### config.mk
export PLATFORM = asap7
export DESIGN_NAME = ntt_stage_ctrl
export DESIGN_NICKNAME = d
export VERILOG_FILES = /design/src/rtl/ntt_stage_ctrl.sv
export SDC_FILE = /design/constraint.sdc
export NUM_CORES = 1
export LEC_CHECK = 0
export BUFFER_PORTS_ARGS = -buffer_cell BUFx3_ASAP7_75t_R
export CORE_ASPECT_RATIO = 2
export CORE_MARGIN = 2
export CORE_UTILIZATION = 55
export CORNER = TC
export DETAILED_ROUTE_END_ITERATION = 8
export PLACE_DENSITY = 0.78
export SETUP_SLACK_MARGIN = 10.0
export SLEW_MARGIN = 5
export SYNTH_ARGS = -nofsm -noshare
export SYNTH_HDL_FRONTEND = slang
export SYNTH_SLANG_ARGS = --single-unit
### constraint.sdc
# times in ps, capacitances in fF
create_clock -name clk -period 510 [get_ports clk]
set_input_delay 102 -clock clk [delete_from_list [all_inputs] [get_ports clk]]
set_output_delay 102 -clock clk [all_outputs]
set_load 1 [all_outputs]
### src/rtl/ntt_stage_ctrl.sv
// Stage sequencer for the in-place NTT: issues one read per row per stage and the matching
// write-back PIPE_LAT cycles later, holding off the next stage until the last write lands.
module ntt_stage_ctrl #(
   parameter int unsigned MA        = 16,
   parameter int unsigned STAGE_NUM = 8,
   parameter int unsigned PIPE_LAT  = 6,
   parameter int unsigned AW        = $clog2(MA),
   parameter int unsigned SW        = (STAGE_NUM > 1) ? $clog2(STAGE_NUM) : 1
) (
   input  logic          clk,
   input  logic          rst,
   input  logic          start,
   input  logic          hold,
   output logic          busy,
   output logic          done,
   output logic          rd_en,
   output logic [AW-1:0] rd_addr,
   output logic          wr_en,
   output logic [AW-1:0] wr_addr,
   output logic [SW-1:0] stage,
   output logic          tf_stage_start
);

   localparam logic [AW-1:0] RowLast   = AW'(MA - 1);
   localparam logic [SW-1:0] StageLast = SW'(STAGE_NUM - 1);

   typedef enum logic [1:0] {StIdle, StRd, StDrain, StFin} state_e;

   state_e        state_q, state_d;
   logic [AW-1:0] row_q, row_d;
   logic [SW-1:0] stage_q, stage_d;

   logic [PIPE_LAT-1:0] pvld_q;
   logic [AW-1:0]       paddr_q [PIPE_LAT];

   logic last_wr;

   // The stage's last write leaving the pipeline is what releases the next stage's reads.
   assign last_wr = pvld_q[PIPE_LAT-1] && (paddr_q[PIPE_LAT-1] == RowLast);

   always_comb begin
      state_d        = state_q;
      row_d          = row_q;
      stage_d        = stage_q;
      busy           = 1'b0;
      done           = 1'b0;
      rd_en          = 1'b0;
      rd_addr        = '0;
      tf_stage_start = 1'b0;
      unique case (state_q)
         StIdle: begin
            if (start) begin
               state_d = StRd;
               row_d   = '0;
               stage_d = '0;
            end
         end
         StRd: begin
            busy    = 1'b1;
            rd_addr = row_q;
            if (!hold) begin
               rd_en          = 1'b1;
               tf_stage_start = (row_q == '0);
               if (row_q == RowLast) begin
                  row_d   = '0;
                  state_d = StDrain;
               end else begin
                  row_d = row_q + 1'b1;
               end
            end
         end
         StDrain: begin
            busy = 1'b1;
            if (last_wr) begin
               if (stage_q == StageLast) begin
                  state_d = StFin;
               end else begin
                  stage_d = stage_q + 1'b1;
                  state_d = StRd;
               end
            end
         end
         StFin: begin
            busy    = 1'b1;
            done    = 1'b1;
            stage_d = '0;
            state_d = StIdle;
         end
         default: state_d = StIdle;
      endcase
   end

   assign wr_en   = pvld_q[PIPE_LAT-1];
   assign wr_addr = pvld_q[PIPE_LAT-1] ? paddr_q[PIPE_LAT-1] : '0;
   assign stage   = stage_q;

   always_ff @(posedge clk) begin
      if (rst) begin
         state_q <= StIdle;
         row_q   <= '0;
         stage_q <= '0;
         pvld_q  <= '0;
      end else begin
         state_q   <= state_d;
         row_q     <= row_d;
         stage_q   <= stage_d;
         pvld_q[0] <= rd_en;
         for (int unsigned i = 1; i < PIPE_LAT; i++) begin
            pvld_q[i] <= pvld_q[i-1];
         end
      end
   end

   // Addresses only matter alongside a valid bit, so they need no reset.
   always_ff @(posedge clk) begin
      paddr_q[0] <= rd_addr;
      for (int unsigned i = 1; i < PIPE_LAT; i++) begin
         paddr_q[i] <= paddr_q[i-1];
      end
   end

endmodule

Word level (Yosys, flattened, before mapping)
Memory sizes are Yosys's and may differ from the RTL's. Index checks and enable logic that the tools add are counted. Widths: inputs -> output; s select.

Bits in registers: 15. RAM bits: 24. Bits of input ports: 4. Output and inout port bits: 16. Word-level logic and storage cells: 49. Memories kept: 1.

Memories: paddr_q (words 6, bits a word 4, read ports 6, clocked after Yosys merged registers in 0, write ports 6, line 34) `logic [AW-1:0] paddr_q [PIPE_LAT];`.

$add $sub $neg: 2. Equal/unequal tests: 11. Mux-type cells: 22. Reductions and logical operators: 9.

Operators by type and width (count): $mux 4 (5); $mux 2 (5); $ne 2x2->1 const B (5); $mux 3 (3); $pmux 3 s3 (1); $eq 4x4->1 const B (2); $pmux 2 s4 (1); $pmux 4 s2 (1); $reduce_and 4->1 (2); $mux 1 (6); $add 4x1->4 const B (1); $eq 2x2->1 const B (2); $logic_not 4->1 (1); $add 3x1->3 const B (1); $eq 3x3->1 const B (1); $reduce_and 3->1 (1); $reduce_bool 3->1 (1); $reduce_or 3->1 (1); $eq 2x1->1 const B (1); $logic_not 2->1 (1); $reduce_bool 2->1 (1); $logic_and 1x1->1 (1).

Logic depth before layout (Yosys ltp)
Gate-level depths: netlist of the first run.

Word-level depth: 4. Depth in mapped cells: 5.

Worst setup path after synthesis of the first run
OpenSTA, ideal clock, no wires.

Path kind: input to output. From: in hold. To: out tf_stage_start. Arrival time: 193.3 ps. Data required time: 408.0 ps. Slack: 214.7 ps. Cell stages on the path: 4. Path through: NOR2x1 -> NAND2x1 -> INVx1 -> AND5x1.

Cells in the longest elaborated chain, start to end: 2.

Ends and longest elaborated chain: start, declared (line 13) `input logic hold,`; $mux 1 (line 61) `if (!hold) begin`; $mux 1 (line 50) `unique case (state_q)`; end, declared (line 21) `output logic tf_stage_start`.

No other way between the ends.

Final worst setup path of the first run
From: reg state_q[0]. To: out tf_stage_start.

Cells in the longest elaborated chain, start to end: 2.

Ends and longest elaborated chain: start, declared (line 29) `state_e state_q, state_d;`; start signal, assigned (line 99) `state_q <= StIdle;`; start signal, assigned (line 104) `state_q <= state_d;`; $eq 2x1->1 (line 50); $mux 1 (line 50).

No other way between the ends.

==> flow_summary_export.csv, run 1 <==
group,metric,value,unit
cells_and_area,utilization,68.90,%
floorplanning,start_util,58.25,%
sta,finalCriticalPeriod,398.5,ps
critical_path,required,408,ps
cells_and_area,nNetsFinal,163,
synth,avgSynthCellArea,0.1393,um2
cells_and_area,antenna_cells,0,
critical_path,r2r_slack,257,ps
place,placed_area,22.25,um2
critical_path,r2r_end,"stage[2]",
clock_network,clock_latency,55,ps
synth,synth.most_common_cell,"DFFHQNx1",
place,gp_congestion,0.5780,
clock_network,ctsResizeCount,0,
pwr,ir_worst_vdd,2.111,mV
global_routing,grt_overflow,0,
status,status,"completed",
pwr,seqPwrFrac,61.6,%
clock_network,tritoncts,"done",
clock_network,postCtsSetupRepairBufs,0,
critical_path,crit_path_start_kind,"register",
detailed_routing,drt_pass1_iterations,2,
detailed_routing,drcViolationCount,0,
sta,finalSetupViolCount,0,
critical_path,crit_path_end,"tf_stage_start",
synth,synth-warning-count,1,
synth,synth_cells,139,
global_routing,grt.total_usage,3.741,%
run,cap_viol_max_count,0,
sta,rsz0062_at_grt,"false",
sta,max_freq,2.510,GHz
sta,slew_viol_final,0,
clock_network,clock-sinks,39,
global_routing,grt_pass1_vias,1086,
synth,syn-cell-area,19.36,um2
clock_network,ctsHoldBuffers,0,
pwr,p_sw,43.25,uW
critical_path,cp_max_fo,11,
place,port_buffers,19,
cells_and_area,drive_gt1_share,21.88,%
global_routing,grt_pass1_wl,481,um
detailed_routing,via_count,1126,
place,dpl.hpwl,240.7,um
clock_network,cts_buffer_depth,2,
synth,ys_seq_area_share,58.73,%
clock_network,cts_buffers,5,
sta,tightest_slew,120.9,ps
synth,synth_top_area_share,58.73,%
critical_path,reg2reg_from,"pvld_q[5]",
detailed_routing,viasPerCell,5.118,
global_routing,grt_max_degree,17,
critical_path,critical_path_class,"reg2out",
cells_and_area,finalInstanceArea,22.91,um2
critical_path,arrival,296,ps
synth,ys.flop_type,"DFFHQNx1",
pwr,power_frac_clock,30.0,%
floorplanning,dieHeight,12.39,um
sta,clock_skew,5.334,ps
detailed_routing,wl_per_cell,1.355,um
cells_and_area,area_growth,18.30,%
pwr,p_leak,18.90,nW
floorplanning,rows,30,
floorplanning,io_pins,20,
min_path,worstHoldStart,"paddr_q[4][3]",
synth,synthArstFlopShare,0,%
sta,hold_violations,0,
synth,synth_area_leader_cell,"DFFHQNx1",
pwr,power_density,6785,mW/mm2
critical_path,cp-end-kind,"primary output",
critical_path,critPathLaunch,"state_q[0]",
clock_network,root_buffer,"BUFx2",
detailed_routing,wl,298,um
synth,synth.net_count,143,
synth,yosys-top-cells-area,"DFFHQNx1, INVx1, NOR2x1",
pwr,p_sw_share,27.83,%
floorplanning,die_area,101.5,um2
sta,relSlewSlack,62.21,%
synth,ys_ff_latch,39,
detailed_routing,final_antenna_net_count,0,
min_path,hold_class,"reg2reg",
pwr,pwr-share-comb,8.5,%
critical_path,worst-r2r-cell-count,4,
pwr,p_int,112.1,uW
sta,post-route-period-util,78.13,%
floorplanning,die-width,8.195,um
floorplanning,core_area,33.24,um2
detailed_routing,drtIter0Drc,45,
sta,tns,0,ps
synth,synth_common_cells,"DFFHQNx1, INVx1, NOR2x1",
synth,ys_types,24,
clock_network,clkSlewWorstSetupHoldPaths,40,ps
clock_network,htree_levels,2,
-- metrics by stage --
| step | instances | hold WS (ps) | power [mW] | worst slack (ps) |
|---|---|---|---|---|
| after floorplan | 139 | 42.40 | 0.1098 | 214.7 |
| after global placement | 212 | 42.57 | 0.1127 | 172.5 |
| after detailed placement | 212 | 43.07 | 0.1129 | 168.2 |
| after CTS | 220 | 36.61 | 0.1559 | 113.8 |
| after global routing | 220 | 36.70 | 0.1595 | 101.0 |
| final | 220 | 36.65 | 0.1554 | 111.5 |
-- worst max-delay path, stage by stage (launching register included) --
cell and delay, ps:
DFFHQNx1 100, NOR2x1 38, NAND2x1 28, INVx1 23
AND5x1 32, BUFx3 18
-- flip-flops by register name, indices dropped and copies added, names as in the netlist --
name and flops:
paddr_q 24, state_q 2, pvld_q 6, stage 3
row_q 4
-- routing by layer --
metal / GRT usage, % / wire (um)
M2: 5.864 / 98
M3: 8.468 / 160
M4: 2.169 / 27
M5: 1.639 / 11
M6: 0 / 0
M7: 0 / 0
-- layout by cell type (no fill, tap or decap), drive strengths merged, types with 3 or more instances in the layout --
master / n
OR5: 3
NOR2: 14
INV: 35
NAND2: 5
AND2: 3
DFFHQN: 39
AOI21: 4
OR3: 7
OAI21: 3
AO21: 6
AND3: 9
BUF: 24
-- cells by family after synthesis --
logic type / after synthesis / share of synthesized area (%)
simple gates: 45 / 21.84
flops: 39 / 58.73
buf+inv: 38 / 10.02
compound gates: 17 / 9.413
-- power by group through the flow --
stage / sequential (mW) / clock (mW) / combinational [mW]
after floorplan: 0.0977 / 0 / 0.0120
after global placement: 0.0998 / 0 / 0.0129
after detailed placement: 0.0998 / 0 / 0.0131
after CTS: 0.0956 / 0.0471 / 0.0131
after global routing: 0.0958 / 0.0500 / 0.0138
final: 0.0957 / 0.0466 / 0.0131
-- cell type report --
| type | count | area [um2] |
|---|---|---|
| clock buffers | 5 | 0.3645 |
| clock inverters | 3 | 0.2916 |
| fillers | 173 | 10.34 |
| inverters | 32 | 1.414 |
| multi-input cells | 62 | 6.051 |
| flip-flops and latches | 39 | 11.37 |
| well taps | 60 | 1.750 |
| repair buffers | 19 | 1.662 |
-- how the worst min path moves through the flow --
stage / end / cells past startpoint
global route: paddr_q[3][1] / 1
detailed placement: paddr_q[1][2] / 1
floorplan: paddr_q[1][0] / 1
global placement: paddr_q[2][1] / 1
finish: paddr_q[5][3] / 1
CTS: paddr_q[5][3] / 1
Power figures use the tool's default switching activity.
==> run 2, diff against run 1 <==
==> constraint.sdc (replaced) <==
# times in ps, capacitances in fF
create_clock -name clk -period 390 [get_ports clk]
set_input_delay 78 -clock clk [delete_from_list [all_inputs] [get_ports clk]]
set_output_delay 78 -clock clk [all_outputs]
set_load 1 [all_outputs]
==> run 2 against run 1 <==
  * Clock-buffer cell count is the same
  * Total power is 31% higher
  * Design area increased by 1.7%
  * Hold slack got worse by 0.073 ps
  * Global-route usage grew 0.055 points
  * Register-to-register slack got worse by 120 ps
  * Final cell count up 0.91%
  * First-iteration DRC count grew 2.2%
  * Sequential share of layout area down 0.81 points
  * Critical path depth increased by 1
==> flow_summary_export.csv, run 2 (synthesis results as in run 1) <==
group,metric,value,unit
detailed_routing,final_antenna_net_count,0,
global_routing,grt_pass1_vias,1118,
cells_and_area,final_cells,222,
cells_and_area,area_growth,20.26,%
sta,max_freq,2.889,GHz
min_path,hold_class,"reg2reg",
critical_path,cp_max_fo,11,
sta,clock_skew,5.207,ps
status,status,"completed",
floorplanning,io_pins,20,
global_routing,grt_overflow,0,
critical_path,crit_path_start_kind,"register",
floorplanning,core_area,33.24,um2
critical_path,r2r_slack,135,ps
clock_network,clock_latency,54,ps
detailed_routing,wl_per_cell,1.342,um
cells_and_area,fillers,183,
critical_path,required,312,ps
clock_network,tritoncts,"done",
clock_network,postCtsSetupRepairBufs,0,
detailed_routing,via_count,1113,
clock_network,clock-sinks,39,
clock_network,cts_buffer_depth,2,
sta,slew_viol_final,0,
cells_and_area,layout_commonest_cell,"DFFHQNx1",
cells_and_area,largest_reg_flops,24,
global_routing,grt_max_degree,17,
clock_network,ctsResizeCount,0,
cells_and_area,largestRegisters,"paddr_q: 24 flops, pvld_q: 6 flops, row_q: 4 flops",
place,dpl.hpwl,241,um
sta,relSlewSlack,80.57,%
pwr,ir_worst_vdd,2.988,mV
critical_path,cp-end-kind,"primary output",
sta,post-route-period-util,88.76,%
sta,hold_violations,0,
detailed_routing,drtIter0Drc,46,
clock_network,cts_buffers,5,
place,gp_congestion,0.6042,
detailed_routing,drcViolationCount,0,
clock_network,ctsHoldBuffers,0,
cells_and_area,final_cell_mix,"DFFHQNx1, INVx1, BUFx3, NOR2x1, AND3x1",
sta,tightest_slew,62.16,ps
cells_and_area,drive_gt1_share,22.84,%
global_routing,use_m2,6.325,%
sta,rsz0062_at_grt,"false",
floorplanning,dieHeight,12.39,um
clock_network,clkSlewWorstSetupHoldPaths,40,ps
global_routing,grt_pass1_wl,485,um
floorplanning,rows,30,
critical_path,arrival,268,ps
detailed_routing,viasPerCell,5.014,
pwr,power_density,8748,mW/mm2
sta,finalCriticalPeriod,346.1,ps
place,port_buffers,19,
global_routing,grt_use_m3,8.229,%
cells_and_area,antenna_cells,0,
pwr,p_leak,19.15,nW
floorplanning,start_util,58.25,%
sta,tns,0,ps
detailed_routing,wl,298,um
clock_network,root_buffer,"BUFx2",
cells_and_area,nNetsFinal,165,
critical_path,critical_path_class,"reg2out",
global_routing,top_usage_layer,"M3",
clock_network,htree_levels,2,
floorplanning,die_area,101.5,um2
run,cap_viol_max_count,0,
detailed_routing,drt_pass1_iterations,3,
place,dpl.cell_count,214,
sta,finalSetupViolCount,0,
cells_and_area,largest-register,"paddr_q",
global_routing,grt_use_m4,2.088,%
floorplanning,die-width,8.195,um
global_routing,grt.total_usage,3.796,%
## run 2: cell count changes in the layout (fill, tap and decap cells not counted)
cell	previous run	this run
CKINVDCx6p67	0	1
BUFx3	19	21
INVx5	1	0
INVx6	1	0
INVx3	1	2
## run 2: layout make-up
| class | instances | area [um2] | area share [%] |
|---|---|---|---|
| clock buffers | 5 | 0.3645 | 1.565 |
| well taps | 60 | 1.750 | 7.514 |
| flip-flops and latches | 39 | 11.37 | 48.84 |
| repair buffers | 21 | 1.837 | 7.890 |
| inverters | 32 | 1.414 | 6.074 |
| multi-input cells | 62 | 6.051 | 25.99 |
| clock inverters | 3 | 0.4957 | 2.129 |
## run 2: per-layer routing
metal	part of all wire, %	wire [um]	vias to the layer above
M1	-	-	475
M2	34	102	575
M3	52	156	49
M4	8.7	26	14
M5	4.4	13	0
M6	0	0	0
M7	0	0	-
## run 2: metrics by stage
step                instance area [um2]  setup slack [ps]  hold slack [ps]  util [%]  power (mW)
finish                            23.28             43.85            36.58     70.04      0.2037
global route                      23.28             34.27            37.53     70.04      0.2092
CTS                               23.28             44.67            36.53     70.04      0.2043
detailed placement                22.42             101.0            42.82     67.46      0.1486
global placement                  22.42             105.5            42.42     67.46      0.1483
floorplan                         19.36             124.6            42.40         -      0.1435
## run 2: report_power, final
part,internal [mW],total [mW],switching [mW]
Sequential,0.121,0.122,0.00142
Clock,0.0177,0.0606,0.0429
Combinational,0.00874,0.0208,0.0121
Total,0.147,0.204,0.0563
## run 2: final timing paths
path | from | depth (start not counted) | to
max | state_q[0] | 6 | tf_stage_start
min | paddr_q[1][3] | 1 | paddr_q[2][3]
max reg2reg | pvld_q[5] | 4 | stage[2]
min reg2reg | paddr_q[1][3] | 1 | paddr_q[2][3]
## run 2: worst max-delay path: stages (launching register included)
cell and delay, ps:
DFFHQNx1 56, BUFx3 32, NOR2x1 22, NAND2x1 19, INVx1 20, AND5x1 44
BUFx3 20
==> run 3, diff against run 2 <==
--- a/config.mk
+++ b/config.mk
@@ -6,12 +6,15 @@
 export NUM_CORES = 1
 export LEC_CHECK = 0
 export BUFFER_PORTS_ARGS = -buffer_cell BUFx3_ASAP7_75t_R
+export CELL_PAD_IN_SITES_DETAIL_PLACEMENT = 0
+export CELL_PAD_IN_SITES_GLOBAL_PLACEMENT = 1
 export CORE_ASPECT_RATIO = 2
 export CORE_MARGIN = 2
-export CORE_UTILIZATION = 55
+export CORE_UTILIZATION = 45
 export CORNER = TC
 export DETAILED_ROUTE_END_ITERATION = 8
-export PLACE_DENSITY = 0.78
+export MAX_ROUTING_LAYER = M5
+export PLACE_DENSITY_LB_ADDON = 0.1
 export SETUP_SLACK_MARGIN = 10.0
 export SLEW_MARGIN = 5
 export SYNTH_ARGS = -nofsm -noshare
==> run 3 against run 2 <==
  * Design area is 3.3% higher
  * Total power up 26%
  * Combinational power barely moved
  * Sequential power barely moved
  * Utilization is 11 points lower
  * Global-route usage is 0.65 points higher
  * Largest cell class unchanged
==> flow_summary_export.csv, run 3 (synthesis results as in run 1) <==
group,metric,value,unit
place,dpl.cell_count,220,
min_path,min_path_cells,1,
detailed_routing,drcViolationCount,0,
sta,tightest_slew,66.65,ps
floorplanning,die-width,8.638,um
detailed_routing,final_antenna_net_count,0,
global_routing,grt_pass1_wl,503,um
detailed_routing,drtIter0Drc,13,
critical_path,arrival,264,ps
pwr,power_density,10710,mW/mm2
detailed_routing,wl,307,um
sta,holdWs,38.35,ps
clock_network,cts_buffer_depth,2,
detailed_routing,wl_per_cell,1.346,um
sta,tns,0,ps
clock_network,tritoncts,"done",
min_path,hold_path_end,"paddr_q[2][3]",
cells_and_area,largestRegisters,"paddr_q: 24 flops, pvld_q: 6 flops, row_q: 4 flops",
place,gp_congestion,0.6256,
cells_and_area,largest-register,"paddr_q",
clock_network,ctsResizeCount,0,
critical_path,cp-end-kind,"primary output",
run,cap_viol_max_count,0,
place,port_buffers,19,
sta,rsz0062_at_grt,"false",
clock_network,postCtsSetupRepairBufs,0,
critical_path,required,312,ps
critical_path,reg2reg_from,"pvld_q[5]",
sta,post-route-period-util,87.59,%
global_routing,grt_max_degree,17,
critical_path,critical_path_class,"reg2out",
global_routing,grt_overflow,0,
floorplanning,rows,33,
cells_and_area,drive_gt1_share,22.84,%
clock_network,root_buffer,"BUFx2",
pwr,p_leak,20.56,nW
sta,relSlewSlack,79.17,%
sta,slew_viol_final,0,
sta,clock_skew,5.329,ps
critical_path,r2r_slack,137,ps
clock_network,ctsHoldBuffers,0,
cells_and_area,final_cells,228,
critical_path,worst-r2r-cell-count,4,
cells_and_area,nNetsFinal,165,
clock_network,htree_levels,2,
cells_and_area,area_growth,24.17,%
global_routing,grt.total_usage,4.443,%
sta,hold_violations,0,
detailed_routing,drt_pass1_iterations,3,
cells_and_area,layout_commonest_cell,"DFFHQNx1",
clock_network,clkSlewWorstSetupHoldPaths,38,ps
min_path,worstHoldStart,"paddr_q[1][3]",
place,dpl.hpwl,242.9,um
detailed_routing,viasPerCell,4.820,
floorplanning,core_area,40.42,um2
cells_and_area,antenna_cells,0,
pwr,ir_worst_vdd,7.613,mV
global_routing,grt_pass1_vias,1108,
cells_and_area,register_area,11.37,um2
clock_network,clock_latency,53,ps
sta,max_freq,2.928,GHz
clock_network,cts_buffers,5,
detailed_routing,via_count,1099,
cells_and_area,final_cell_mix,"DFFHQNx1, INVx1, BUFx3, NOR2x1, AND3x1",
sta,finalSetupViolCount,0,
floorplanning,start_util,47.91,%
min_path,hold_class,"reg2reg",
floorplanning,die_area,114.7,um2
cells_and_area,largest_reg_flops,24,
status,status,"completed",
critical_path,r2r_end,"stage[2]",
floorplanning,dieHeight,13.28,um
cells_and_area,multi_input_area,6.051,um2
sta,finalCriticalPeriod,341.6,ps
cells_and_area,fillers,248,
critical_path,cp_max_fo,11,
clock_network,clock-sinks,39,
critical_path,crit_path_start_kind,"register",
floorplanning,io_pins,20,
run 3: cell types whose count changed in the layout (fill, tap and decap cells not counted):
cell / before / now
CKINVDCx6p67: 1 / 0
BUFx24: 0 / 2
BUFx10: 0 / 1
INVx3: 2 / 0
run 3: how the worst max path moves through the flow:
| stage | from | end | cells past startpoint |
|---|---|---|---|
| final | state_q[0] | tf_stage_start | 6 |
| after floorplan | state_q[0] | tf_stage_start | 5 |
| after global placement | hold | tf_stage_start | 6 |
| after CTS | state_q[0] | tf_stage_start | 6 |
| after detailed placement | hold | tf_stage_start | 6 |
| after global routing | state_q[0] | tf_stage_start | 6 |
run 3: cell type report:
| type | count | area share (%) |
|---|---|---|
| inverter | 32 | 5.882 |
| clock buffer | 8 | 6.004 |
| multi-input combinational | 62 | 25.17 |
| tap | 66 | 8.005 |
| sequential | 39 | 47.30 |
| timing repair buffer | 21 | 7.641 |
run 3: worst max-delay path: stages (launching register included):
cell and delay [ps]:
DFFHQNx1 55, BUFx3 31, NOR2x1 22, NAND2x1 19, INVx1 19, AND5x1 43
BUFx3 19
run 3: per-stage QoR:
step           power [mW]  util, %  setup WS (ps)  cell area (um2)
2_1_floorplan      0.1435        -          124.6            19.36
3_3_place_gp       0.1486    55.92          104.0            22.60
3_5_place_dp       0.1488    55.92          102.4            22.60
4_1_cts            0.2590    59.49          47.82            24.04
5_1_grt            0.2637    59.49          38.75            24.04
6_report           0.2576    59.49          48.41            24.04
run 3: power by group:
group	switching, mW	internal (mW)
clock	0.0399	0.0745
sequential	0.00143	0.121
combinational	0.0120	0.00874
total	0.0534	0.204
run 3: metal layers:
metal  GRT usage, %  vias up  wire length [um]
M1                -      475                 -
M2            5.486      571               102
M3            7.563       43               166
M4            2.155       10                28
M5            1.353        0                 9
M6                -        0                 0
M7                -        -                 0
